<file path="src/rtl/othello_pkg.sv">
// Shared Othello definitions: cell encodings, the eight-direction table
// and the move_sequencer state encoding.
package othello_pkg;

  localparam logic [1:0] EMPTY = 2'b00;
  localparam logic [1:0] BLACK = 2'b01;
  localparam logic [1:0] WHITE = 2'b10;

  // dr/dc are 2-bit two's complement deltas; step is the matching linear offset.
  typedef struct packed {
    logic [1:0] dr;
    logic [1:0] dc;
    logic [4:0] step;
  } dir_t;

  typedef enum logic [3:0] {
    IDLE,
    RD_ORIGIN,
    CHK_ORIGIN,
    DIR_SETUP,
    RD,
    CHK,
    LOAD,
    FLIP,
    NEXT_DIR,
    PLACE,
    DONE
  } state_t;

  // Fixed visiting order: E, W, S, N, SE, NW, SW, NE.
  function automatic dir_t dir_entry(input logic [2:0] d);
    dir_t e;
    e = '{dr: 2'b00, dc: 2'b01, step: 5'b00001};
    case (d)
      3'd0: e = '{dr: 2'b00, dc: 2'b01, step: 5'b00001};
      3'd1: e = '{dr: 2'b00, dc: 2'b11, step: 5'b11111};
      3'd2: e = '{dr: 2'b01, dc: 2'b00, step: 5'b01000};
      3'd3: e = '{dr: 2'b11, dc: 2'b00, step: 5'b11000};
      3'd4: e = '{dr: 2'b01, dc: 2'b01, step: 5'b01001};
      3'd5: e = '{dr: 2'b11, dc: 2'b11, step: 5'b10111};
      3'd6: e = '{dr: 2'b01, dc: 2'b11, step: 5'b00111};
      3'd7: e = '{dr: 2'b11, dc: 2'b01, step: 5'b11001};
      default: e = '{dr: 2'b00, dc: 2'b01, step: 5'b00001};
    endcase
    return e;
  endfunction

  function automatic logic [1:0] colour_of(input logic player);
    return player ? WHITE : BLACK;
  endfunction

endpackage

</file>
<file path="src/rtl/dir_walker.sv">
// One step from (r, c) in direction d, with an off-board flag so a run
// never wraps from one row into the next.
module dir_walker
  import othello_pkg::*;
(
  input  logic [2:0] r,
  input  logic [2:0] c,
  input  logic [2:0] d,
  output logic [2:0] next_r,
  output logic [2:0] next_c,
  output logic [6:0] addr,
  output logic       off_board
);

  dir_t       dir;
  logic [3:0] r_sum;
  logic [3:0] c_sum;

  assign dir   = dir_entry(d);
  assign r_sum = {1'b0, r} + {{2{dir.dr[1]}}, dir.dr};
  assign c_sum = {1'b0, c} + {{2{dir.dc[1]}}, dir.dc};

  // Leaving 0..7 yields either -1 (1111) or 8 (1000); both set bit 3.
  assign off_board = r_sum[3] | c_sum[3];
  assign next_r    = r_sum[2:0];
  assign next_c    = c_sum[2:0];
  assign addr      = {1'b0, r_sum[2:0], c_sum[2:0]};

endmodule

</file>
<file path="src/rtl/move_sequencer.sv">
// Executes one Othello move: origin check, eight-direction scan, flipper
// hand-off per enclosing direction, disc placement and result report.
module move_sequencer
  import othello_pkg::*;
#(
  parameter int FLIP_TIMEOUT = 64
) (
  input  logic       clock,
  input  logic       reset,
  input  logic       start,
  input  logic       player,
  input  logic [6:0] s_addr,
  input  logic [1:0] mem_q,
  output logic [6:0] mem_addr,
  output logic       mem_wren,
  output logic [1:0] mem_data,
  output logic       mem_sel,
  output logic [6:0] s_addr_out,
  output logic [4:0] step_o,
  output logic       ld_o,
  output logic       start_flip,
  input  logic       s_done,
  output logic       done_o,
  output logic       move_valid,
  output logic [4:0] flips_total,
  output logic       err
);

  localparam int TW = $clog2(FLIP_TIMEOUT + 1);

  state_t        state, state_nx;
  logic          player_q, player_nx;
  logic [6:0]    s_addr_q, s_addr_nx;
  logic [2:0]    d_q, d_nx;
  logic [2:0]    n_q, n_nx;
  logic [2:0]    cur_r, cur_r_nx;
  logic [2:0]    cur_c, cur_c_nx;
  logic [6:0]    cur_addr, cur_addr_nx;
  logic [TW-1:0] tmo_q, tmo_nx;
  logic [4:0]    flips_nx;
  logic          valid_nx;
  logic          err_nx;

  dir_t       cur_dir;
  logic [1:0] own, opp;
  logic [2:0] walk_r, walk_c, next_r, next_c;
  logic [6:0] next_addr;
  logic       off_board;

  assign cur_dir = dir_entry(d_q);
  assign own     = colour_of(player_q);
  assign opp     = colour_of(~player_q);

  // The first neighbour is taken from the origin, later steps from cur.
  assign walk_r = (state == DIR_SETUP) ? s_addr_q[5:3] : cur_r;
  assign walk_c = (state == DIR_SETUP) ? s_addr_q[2:0] : cur_c;

  dir_walker u_walker (
    .r         (walk_r),
    .c         (walk_c),
    .d         (d_q),
    .next_r    (next_r),
    .next_c    (next_c),
    .addr      (next_addr),
    .off_board (off_board)
  );

  always_ff @(posedge clock or negedge reset) begin
    // NOTE: no memories in this block, so every register takes an async reset value.
    if (!reset) begin
      state       <= IDLE;
      player_q    <= 1'b0;
      s_addr_q    <= '0;
      d_q         <= '0;
      n_q         <= '0;
      cur_r       <= '0;
      cur_c       <= '0;
      cur_addr    <= '0;
      tmo_q       <= '0;
      flips_total <= '0;
      move_valid  <= 1'b0;
      err         <= 1'b0;
    end else begin
      // NOTE: non-blocking assignments so every register updates from pre-edge values.
      state       <= state_nx;
      player_q    <= player_nx;
      s_addr_q    <= s_addr_nx;
      d_q         <= d_nx;
      n_q         <= n_nx;
      cur_r       <= cur_r_nx;
      cur_c       <= cur_c_nx;
      cur_addr    <= cur_addr_nx;
      tmo_q       <= tmo_nx;
      flips_total <= flips_nx;
      move_valid  <= valid_nx;
      err         <= err_nx;
    end
  end

  always_comb begin
    // NOTE: every next-state value and output gets a default first, so no latches.
    state_nx    = state;
    player_nx   = player_q;
    s_addr_nx   = s_addr_q;
    d_nx        = d_q;
    n_nx        = n_q;
    cur_r_nx    = cur_r;
    cur_c_nx    = cur_c;
    cur_addr_nx = cur_addr;
    tmo_nx      = tmo_q;
    flips_nx    = flips_total;
    valid_nx    = move_valid;
    err_nx      = err;
    mem_addr    = '0;
    mem_wren    = 1'b0;
    mem_data    = EMPTY;
    mem_sel     = 1'b0;
    s_addr_out  = '0;
    step_o      = '0;
    ld_o        = 1'b0;
    start_flip  = 1'b0;
    done_o      = 1'b0;

    case (state)
      IDLE: begin
        if (start) begin
          player_nx = player;
          s_addr_nx = s_addr;
          flips_nx  = '0;
          valid_nx  = 1'b0;
          state_nx  = RD_ORIGIN;
        end
      end
      RD_ORIGIN: begin
        mem_addr = s_addr_q;
        state_nx = CHK_ORIGIN;
      end
      CHK_ORIGIN: begin
        if (mem_q != EMPTY) begin
          valid_nx = 1'b0;
          state_nx = DONE;
        end else begin
          d_nx     = '0;
          state_nx = DIR_SETUP;
        end
      end
      DIR_SETUP: begin
        n_nx = '0;
        if (off_board) begin
          state_nx = NEXT_DIR;
        end else begin
          cur_r_nx    = next_r;
          cur_c_nx    = next_c;
          cur_addr_nx = next_addr;
          state_nx    = RD;
        end
      end
      RD: begin
        mem_addr = cur_addr;
        state_nx = CHK;
      end
      CHK: begin
        if (mem_q == opp) begin
          n_nx = n_q + 3'd1;
          if (off_board) begin
            state_nx = NEXT_DIR;
          end else begin
            cur_r_nx    = next_r;
            cur_c_nx    = next_c;
            cur_addr_nx = next_addr;
            state_nx    = RD;
          end
        end else if (mem_q == own && n_q != 3'd0) begin
          state_nx = LOAD;
        end else begin
          state_nx = NEXT_DIR;
        end
      end
      LOAD: begin
        s_addr_out = s_addr_q;
        step_o     = cur_dir.step;
        ld_o       = 1'b1;
        tmo_nx     = '0;
        state_nx   = FLIP;
      end
      FLIP: begin
        mem_sel    = 1'b1;
        start_flip = 1'b1;
        if (s_done) begin
          flips_nx = flips_total + {2'b00, n_q};
          valid_nx = 1'b1;
          state_nx = NEXT_DIR;
        end else if (tmo_q == TW'(FLIP_TIMEOUT - 1)) begin
          err_nx   = 1'b1;
          state_nx = NEXT_DIR;
        end else begin
          tmo_nx = tmo_q + TW'(1);
        end
      end
      NEXT_DIR: begin
        if (d_q == 3'd7) begin
          state_nx = PLACE;
        end else begin
          d_nx     = d_q + 3'd1;
          state_nx = DIR_SETUP;
        end
      end
      PLACE: begin
        if (move_valid) begin
          mem_addr = s_addr_q;
          mem_data = own;
          mem_wren = 1'b1;
        end
        state_nx = DONE;
      end
      DONE: begin
        done_o   = 1'b1;
        state_nx = IDLE;
      end
      default: state_nx = IDLE;
    endcase
  end

endmodule

</file>
<file path="config.mk">
export PLATFORM = ihp-sg13g2
export DESIGN_NAME = move_sequencer
export DESIGN_NICKNAME = d
export VERILOG_FILES = /design/src/rtl/othello_pkg.sv /design/src/rtl/dir_walker.sv /design/src/rtl/move_sequencer.sv
export SDC_FILE = /design/constraint.sdc
export NUM_CORES = 1
export LEC_CHECK = 0
export BUFFER_PORTS_ARGS = -buffer_cell sg13g2_buf_2
export CORE_MARGIN = 30
export CORE_UTILIZATION = 50
export CTS_BUF_LIST = sg13g2_buf_8 sg13g2_buf_16
export DETAILED_ROUTE_END_ITERATION = 12
export PLACE_DENSITY = 0.73
export SETUP_SLACK_MARGIN = 0.02
export SLEW_MARGIN = 30
export SYNTH_ARGS = -nofsm -noshare
export SYNTH_HDL_FRONTEND = slang
export SYNTH_SLANG_ARGS = --single-unit
</file>
<file path="constraint.sdc">
create_clock -name clock -period 3.6 [get_ports clock]
set_input_delay 0.72 -clock clock [delete_from_list [all_inputs] [get_ports clock]]
set_output_delay 0.72 -clock clock [all_outputs]
set_load 0.005 [all_outputs]
</file>
==> results.py, run 1 <==
metrics = {
    "sta": {
        "worst-slew-pin-transition_ns": 0.580,
        "fin_crit_sh": 0.609,
        "rsz0062_at_grt": "false",
        "drv_slew": 0,
        "maxSlewHeadroom": 0.769,
        "setup_viol": 0,
        "clock_skew_ns": 0.00160,
        "clock.fmax_mhz": 456,
        "hold_viol_final": 0,
        "tns_ns": 0,
        "finalCriticalPeriod_ns": 2.19,
        "drv_fanout": 0,
        "timing.hold.ws_ns": 0.274,
    },
    "route": {
        "routed_wirelength_mm": 9.41,
        "highest-signal-layer": "Metal4",
        "wl_metal4_um": 286,
        "post-route-drc-count": 0,
        "num_vias": 2331,
        "ant_nets": 0,
        "drt_pass1_iterations": 4,
        "dr_wl_metal3_mm": 3.96,
        "wl_per_cell_um": 24.9,
        "via_per_inst": 6.17,
        "drt_iter0_markers": 156,
        "wl_metal2_mm": 5.16,
    },
    "setup_path": {
        "start_kind": "register",
        "slowest_delay_ns": 0.25,
        "critPathMaxFanout": 8,
        "path_cells": "buf_1, nor2b_1, nand2b_1, inv_1, buf_1, and2_1, buf_2",
        "critical_path_class": "reg -> out",
        "cp_common_cell": "buf_1",
        "worstSetupEndpointType": "output port",
        "rr_startpoint": "state[0]",
        "cpMaxStageDelayCell": "nand2b_1",
        "cp.required_ns": 2.88,
        "arrival_ns": 1.47,
        "crit_start": "state[3]",
    },
    "yosys": {
        "synthFlopType": "dfrbpq_1",
        "ys_top_cells_by_area": "dfrbpq_1, o21ai_1, nor2_1",
        "synth_commonest_cells": "o21ai_1, dfrbpq_1, nor2_1, nand2_1, inv_1",
        "ys_seq_area_frac": 0.412,
        "syn_area_mm2": 0.00452,
        "syn_inst": 318,
        "yosys.area.top_type": "dfrbpq_1",
        "synth_most_common_cell": "o21ai_1",
        "ys_types": 30,
        "syn_nets": 332,
        "synth_seq_cells": 38,
        "ys_warn_count": 1,
        "synth_top_area_frac": 0.412,
        "syn_avg_cell_area_um2": 14.2,
    },
    "clocking": {
        "clock-root-buffer": "buf_8",
        "cts_setup_buffers": 0,
        "clk_latency_ns": 0.17,
        "ctsHoldBuffers": 0,
        "tritoncts": "done",
        "clock_sinks": 38,
        "clk_pin_slew_ns": 0.03,
        "cts_buffers": 9,
        "ctsResizeCount": 0,
        "clockBufferDepth": 2,
        "htree_levels": 3,
    },
    "global_route": {
        "first_global_vias": 2356,
        "grt_max_degree": 9,
        "grt_pass1_wl_mm": 14.7,
        "grt-ovfl-total": 0,
        "grt_antenna_before_repair": 0,
        "track_usage": 0.0541,
    },
    "floorplanning": {
        "io_pins": 47,
        "core_area_mm2": 0.00894,
        "die_h_um": 155,
        "fp-row-count": 25,
        "die_x_um": 155,
        "start_util": 0.506,
        "taps": 0,
        "die_area_mm2": 0.0241,
    },
    "power_and_ir_drop": {
        "total_power_w": 0.00176,
        "leakagePower_nw": 260,
        "ir_drop_mv": 3.39,
        "power.density_mw_per_mm2": 344,
    },
    "cells_and_area": {
        "stdcell_area_mm2": 0.00513,
        "nFillCells": 519,
        "areaGrowthSynthToFinish_pct": 13.4,
        "fin_util": 0.574,
        "drive_gt1_frac": 0.151,
        "antenna_cells": 0,
        "num-nets-final": 392,
    },
    "job": {
        "maxCapViolCount": 0,
    },
    "place": {
        "portBuffers": 46,
        "dp_hpwl_mm": 7.51,
        "placed_area_mm2": 0.00490,
        "gp_congestion": 0.511,
    },
    "min_path": {
        "hp-start": "tmo_q[6]",
        "holdCritPathClass": "reg -> reg",
    },
    "status": {
        "status": "complete, no violations",
    },
}
-- critical path: cells and delay by family (launching register included) --
family | cells | cell delay (ns)
buffers and inverters | 4 | 0.52
DFF | 1 | 0.19
and+or+nand+nor | 3 | 0.58
-- placed cells by master (no fill, tap or decap), drive strengths merged, types with 12 or more instances in the layout --
cell    count
a21oi      19
a22oi      12
and2       14
buf        74
dfrbpq     38
inv        23
nand2      24
nand2b     14
nand3      16
nor2       35
o21ai      44
-- kinds of logic (layout without fill, tap and decap cells) --
group                  Yosys count  in the layout  synth area share
AO/OA/AOI/OAI                   84             84             0.183
XOR/XNOR                        11             11            0.0353
buffers and inverters           37             97            0.0634
flip-flops                      38             38             0.412
multiplexers                     9              9            0.0361
AND/OR/NAND/NOR                139            139             0.270
-- layout make-up --
| cell class | count | area, um2 | area share |
|---|---|---|---|
| Clock buffer | 9 | 212 | 0.0414 |
| Clock inverter | 2 | 10.9 | 0.00212 |
| Inverter | 21 | 114 | 0.0223 |
| Multi-Input combinational cell | 243 | 2370 | 0.463 |
| Sequential cell | 38 | 1860 | 0.363 |
| Timing Repair Buffer | 65 | 555 | 0.108 |
-- layer usage --
| layer | vias up | GRT usage |
|---|---|---|
| Metal1 | 1254 | - |
| Metal2 | 1033 | 0.142 |
| Metal3 | 44 | 0.0812 |
| Metal4 | 0 | 0 |
| Metal5 | - | 0 |
-- path summary, 6_finish.rpt --
kind                            endpoint  slack [ns]  cells past startpoint
max in group asynchronous         n_q[1]        2.32                      3
max                        s_addr_out[1]        1.41                      7
min reg2reg                     tmo_q[6]        0.27                      1
min in group asynchronous       cur_c[1]        0.75                      1
max reg2reg                     cur_r[1]        1.69                      9
min                             tmo_q[6]        0.27                      1
-- where the power goes --
| part | switching, W | total [W] | internal, W |
|---|---|---|---|
| clock | 0.000111 | 0.000296 | 0.000185 |
| sequential | 0.0000951 | 0.000861 | 0.000766 |
| combinational | 0.000348 | 0.000607 | 0.000259 |
| total | 0.000555 | 0.00176 | 0.00121 |
-- flip-flops by register name (all words and copies together), names as in the netlist --
register	count
cur_c	2
err	1
cur_r	3
n_q	3
move_valid	1
state	4
player_q	1
d_q	3
s_addr_q	7
flips_total	5
tmo_q	7
cur_addr	1
-- stage by stage --
step	worst slack [ns]	std cells
floorplan	2.00	318
global placement	1.58	367
detailed placement	1.56	367
CTS	1.36	378
global route	1.23	378
finish	1.41	378
Note: power is estimated with default switching activity, not from simulation.
==> inputs of run 2 (changes only) <==
- PLACE_DENSITY: 0.73 -> 0.76
- clock period: 3.6 -> 1.8 ns (I/O delays scaled with it)
==> results.py, run 2 (same netlist as run 1, synthesis figures left out) <==
metrics = {
    "status": {
        "status": "complete, no violations",
    },
    "setup_path": {
        "r2r_setup_slack_ns": 0.17,
        "worstSetupEndpointType": "output port",
        "worstRegToRegCells": 10,
        "cp.required_ns": 1.44,
        "start_kind": "register",
        "r2r_end": "cur_r[0]",
        "arrival_ns": 1.31,
        "critical_path_class": "reg -> out",
        "rr_startpoint": "state[1]",
        "critPathMaxFanout": 8,
    },
    "cells_and_area": {
        "drive_gt1_frac": 0.156,
        "areaGrowthSynthToFinish_pct": 15.8,
        "layout_commonest_cell": "buf_2",
        "final_cell_mix": "buf_2, o21ai_1, dfrbpq_1, nor2_1, buf_1",
        "top_regs": "s_addr_q: 7 flops, tmo_q: 7 flops, flips_total: 5 flops",
        "stdcell_area_mm2": 0.00523,
        "antenna_cells": 0,
        "fin_util": 0.586,
        "nFillCells": 505,
        "num-nets-final": 405,
    },
    "route": {
        "highest-signal-layer": "Metal4",
        "drt_iter0_markers": 127,
        "routed_wirelength_mm": 9.71,
        "via_per_inst": 6.23,
        "wl_metal4_um": 429,
        "dr_wl_metal3_mm": 4.06,
        "drt_pass1_iterations": 4,
        "post-route-drc-count": 0,
        "num_vias": 2437,
        "wl_metal2_mm": 5.21,
        "wl_per_cell_um": 24.8,
        "ant_nets": 0,
    },
    "global_route": {
        "grt_pass1_wl_mm": 15.0,
        "first_global_vias": 2389,
        "grt-ovfl-total": 0,
        "track_usage": 0.0548,
        "grt_antenna_before_repair": 0,
        "grt_max_degree": 9,
    },
    "sta": {
        "timing.hold.ws_ns": 0.273,
        "fin_crit_sh": 0.929,
        "rsz0062_at_grt": "true",
        "worst-slew-pin-transition_ns": 0.268,
        "finalCriticalPeriod_ns": 1.67,
        "maxSlewHeadroom": 0.893,
        "drv_fanout": 0,
        "clock_skew_ns": 0.00300,
        "drv_slew": 0,
        "clock.fmax_mhz": 598,
        "tns_ns": 0,
        "setup_viol": 0,
        "hold_viol_final": 0,
    },
    "power_and_ir_drop": {
        "leakagePower_nw": 256,
        "total_power_w": 0.00358,
        "ir_drop_mv": 6.57,
        "power.density_mw_per_mm2": 684,
    },
    "floorplanning": {
        "io_pins": 47,
        "taps": 0,
        "die_x_um": 155,
        "start_util": 0.506,
        "fp-row-count": 25,
        "die_h_um": 155,
        "die_area_mm2": 0.0241,
        "core_area_mm2": 0.00894,
    },
    "clocking": {
        "clock_sinks": 38,
        "tritoncts": "done",
        "clk_pin_slew_ns": 0.03,
        "cts_buffers": 9,
        "clk_latency_ns": 0.17,
        "htree_levels": 3,
        "clockBufferDepth": 2,
        "clock-root-buffer": "buf_8",
    },
    "place": {
        "dp_hpwl_mm": 7.89,
        "portBuffers": 46,
        "gp_congestion": 0.522,
        "placed_area_mm2": 0.00499,
    },
    "min_path": {
        "hold_end": "tmo_q[6]",
        "hp-start": "tmo_q[6]",
        "hold_depth": 1,
        "holdCritPathClass": "reg -> reg",
    },
    "job": {
        "maxCapViolCount": 0,
    },
}
-- run 2: cell count changes in the layout (fill, tap and decap cells not counted) --
cell | before | now
buf_1 | 19 | 29
buf_2 | 46 | 48
buf_4 | 0 | 1
inv_1 | 23 | 22
inv_2 | 0 | 1
-- run 2: final cells by class --
| cell class | instances | area [um2] | area share |
|---|---|---|---|
| clock buffer | 9 | 212 | 0.0406 |
| clock inverter | 2 | 10.9 | 0.00208 |
| inverter | 21 | 116 | 0.0222 |
| multi-input combinational | 243 | 2370 | 0.453 |
| sequential | 38 | 1860 | 0.356 |
| timing repair buffer | 78 | 660 | 0.126 |
-- run 2: critical path, stage by stage (launching register included) --
cell and delay (ns):
dfrbpq_1 0.18, buf_1 0.15, buf_2 0.15, nand2b_1 0.13, nand2b_1 0.14, buf_1 0.13, nor3_1 0.15, buf_2 0.11
-- run 2: timing repair --
item	CTS	global route
setup buffers	0	1
hold buffers	0	0
gates resized for setup	0	2
setup endpoints to repair	0	12
-- run 2: report_power, final --
part | switching, W | internal [W]
logic | 0.000719 | 0.000549
clock network | 0.000219 | 0.000370
registers | 0.000190 | 0.00153
-- run 2: worst max-delay path by stage --
stage | slack (ns) | end | cells past startpoint | start
after floorplan | 0.41 | cur_c[0] | 9 | state[3]
after global placement | 0.27 | cur_r[1] | 8 | state[1]
after detailed placement | 0.21 | cur_r[0] | 9 | state[1]
after CTS | 0.07 | s_addr_out[6] | 7 | state[1]
after global routing | 0.007 | cur_r[0] | 10 | state[1]
final | 0.13 | step_o[2] | 7 | state[1]
-- run 2: metal layers --
metal	vias to the layer above	track usage
Metal5	-	0
Metal2	1079	0.145
Metal4	0	0.000570
Metal1	1284	-
Metal3	74	0.0810
-- run 2: metrics by stage --
stage	cells	worst slack, ns
finish	391	0.129
global route	391	0.00690
CTS	390	0.0732
detailed placement	379	0.211
global placement	379	0.268
floorplan	318	0.407
==> inputs of run 3 (changes only) <==
==> constraint.sdc (replaced) <==
create_clock -name clock -period 1.8 [get_ports clock]
set_input_delay 0 -clock clock [delete_from_list [all_inputs] [get_ports clock]]
set_output_delay 0 -clock clock [all_outputs]
set_load 0.005 [all_outputs]
==> results.py, run 3 (same netlist as run 1, synthesis figures left out) <==
metrics = {
    "cells_and_area": {
        "seqCellArea_mm2": 0.00186,
        "antenna_cells": 0,
        "top_regs": "s_addr_q: 7 flops, tmo_q: 7 flops, flips_total: 5 flops",
        "nFillCells": 508,
        "areaGrowthSynthToFinish_pct": 15.0,
        "num-nets-final": 402,
        "multi_input_area_mm2": 0.00237,
        "final_cell_mix": "buf_2, o21ai_1, dfrbpq_1, nor2_1, buf_1",
        "layout_commonest_cell": "buf_2",
        "drive_gt1_frac": 0.147,
    },
    "floorplanning": {
        "die_x_um": 155,
        "start_util": 0.506,
        "core_area_mm2": 0.00894,
        "die_area_mm2": 0.0241,
        "die_h_um": 155,
        "fp-row-count": 25,
        "taps": 0,
        "io_pins": 47,
    },
    "route": {
        "via_per_inst": 6.22,
        "wl_per_cell_um": 24.7,
        "post-route-drc-count": 0,
        "drt_iter0_markers": 124,
        "num_vias": 2415,
        "drt_pass1_iterations": 4,
        "ant_nets": 0,
        "routed_wirelength_mm": 9.58,
    },
    "sta": {
        "finalCriticalPeriod_ns": 1.66,
        "hold_viol_final": 0,
        "setup_viol": 0,
        "worst-slew-pin-transition_ns": 0.272,
        "drv_fanout": 0,
        "drv_slew": 0,
        "rsz0062_at_grt": "false",
        "fin_crit_sh": 0.921,
        "clock_skew_ns": 0.00266,
        "fin_ws_ns": 0.142,
        "clock.fmax_mhz": 603,
        "maxSlewHeadroom": 0.892,
        "tns_ns": 0,
    },
    "place": {
        "place_ws_ns": 0.187,
        "dp_hpwl_mm": 7.58,
        "gp_congestion": 0.515,
        "portBuffers": 46,
    },
    "global_route": {
        "grt_pass1_wl_mm": 14.9,
        "grt-ovfl-total": 0,
        "first_global_vias": 2391,
        "grt_max_degree": 9,
        "track_usage": 0.0545,
        "grt_antenna_before_repair": 0,
    },
    "clocking": {
        "cts_setup_buffers": 0,
        "clk_latency_ns": 0.17,
        "clock_sinks": 38,
        "ctsHoldBuffers": 0,
        "clockBufferDepth": 2,
        "htree_levels": 3,
        "clk_pin_slew_ns": 0.03,
        "tritoncts": "done",
        "cts_buffers": 9,
        "clock-root-buffer": "buf_8",
        "ctsResizeCount": 0,
    },
    "setup_path": {
        "r2r_end": "cur_r[0]",
        "setup.worst_path.end": "cur_r[0]",
        "critPathMaxFanout": 8,
        "crit_start": "state[1]",
        "cp.required_ns": 1.84,
        "r2r_setup_slack_ns": 0.14,
        "arrival_ns": 1.70,
        "critical_path_class": "reg -> reg",
        "start_kind": "register",
        "rr_startpoint": "state[1]",
        "worstSetupEndpointType": "register",
        "worstRegToRegCells": 8,
    },
    "min_path": {
        "holdCritPathClass": "in -> reg",
    },
    "job": {
        "maxCapViolCount": 0,
    },
    "power_and_ir_drop": {
        "power.density_mw_per_mm2": 684,
        "leakagePower_nw": 256,
        "ir_drop_mv": 5.64,
    },
    "status": {
        "status": "complete, no violations",
    },
}
run 3: cell types whose count changed in the layout (fill, tap and decap cells not counted):
cell   change
buf_2      -2
buf_4      -1
inv_1      +1
inv_2      -1
run 3: worst min-delay path by stage:
stage / startpoint / end / cells past startpoint
2_1_floorplan: reset / cur_addr[2] / 0
3_3_place_gp: s_addr[4] / s_addr_q[4] / 2
3_5_place_dp: s_addr[0] / s_addr_q[0] / 2
4_1_cts: s_addr[0] / s_addr_q[0] / 2
5_1_grt: s_addr[3] / s_addr_q[3] / 2
6_report: s_addr[0] / s_addr_q[0] / 2
run 3: cell type report:
cell class,count,area share
Multi-Input combinational cell,243,0.456
Sequential cell,38,0.358
Clock inverter,2,0.00209
Clock buffer,9,0.0408
Timing Repair Buffer,75,0.121
Inverter,21,0.0220
run 3: worst max-delay path, stage by stage, from the launching register on:
cell and delay, ns:
dfrbpq_1 0.17, buf_1 0.15, nand2_2 0.17, o21ai_1 0.15
a21oi_1 0.14, a22oi_1 0.21, nand3_1 0.23, buf_1 0.19
o21ai_1 0.11
run 3: per-stage QoR:
step                      utilization  hold slack [ns]  instances  instance area (um2)  power [W]
after floorplan                     -           0.0970        318                 4520    0.00261
after global placement          0.557            0.193        377                 4980    0.00294
after detailed placement        0.557            0.193        377                 4980    0.00295
after CTS                       0.582           0.0108        388                 5200    0.00356
after global routing            0.582          0.00849        388                 5200    0.00376
final                           0.582           0.0217        388                 5200    0.00356
run 3: metal layers:
metal   up-vias  wire (um)  global-route usage
Metal4        0        280            0.000951
Metal1     1276          -                   -
Metal2     1087       5220               0.141
Metal5        -          0                   0
Metal3       52       4080              0.0823
run 3: where the power goes:
part	internal, W	switching (W)	total, W
clock	0.000370	0.000223	0.000593
combinational	0.000536	0.000709	0.00124
sequential	0.00153	0.000186	0.00172
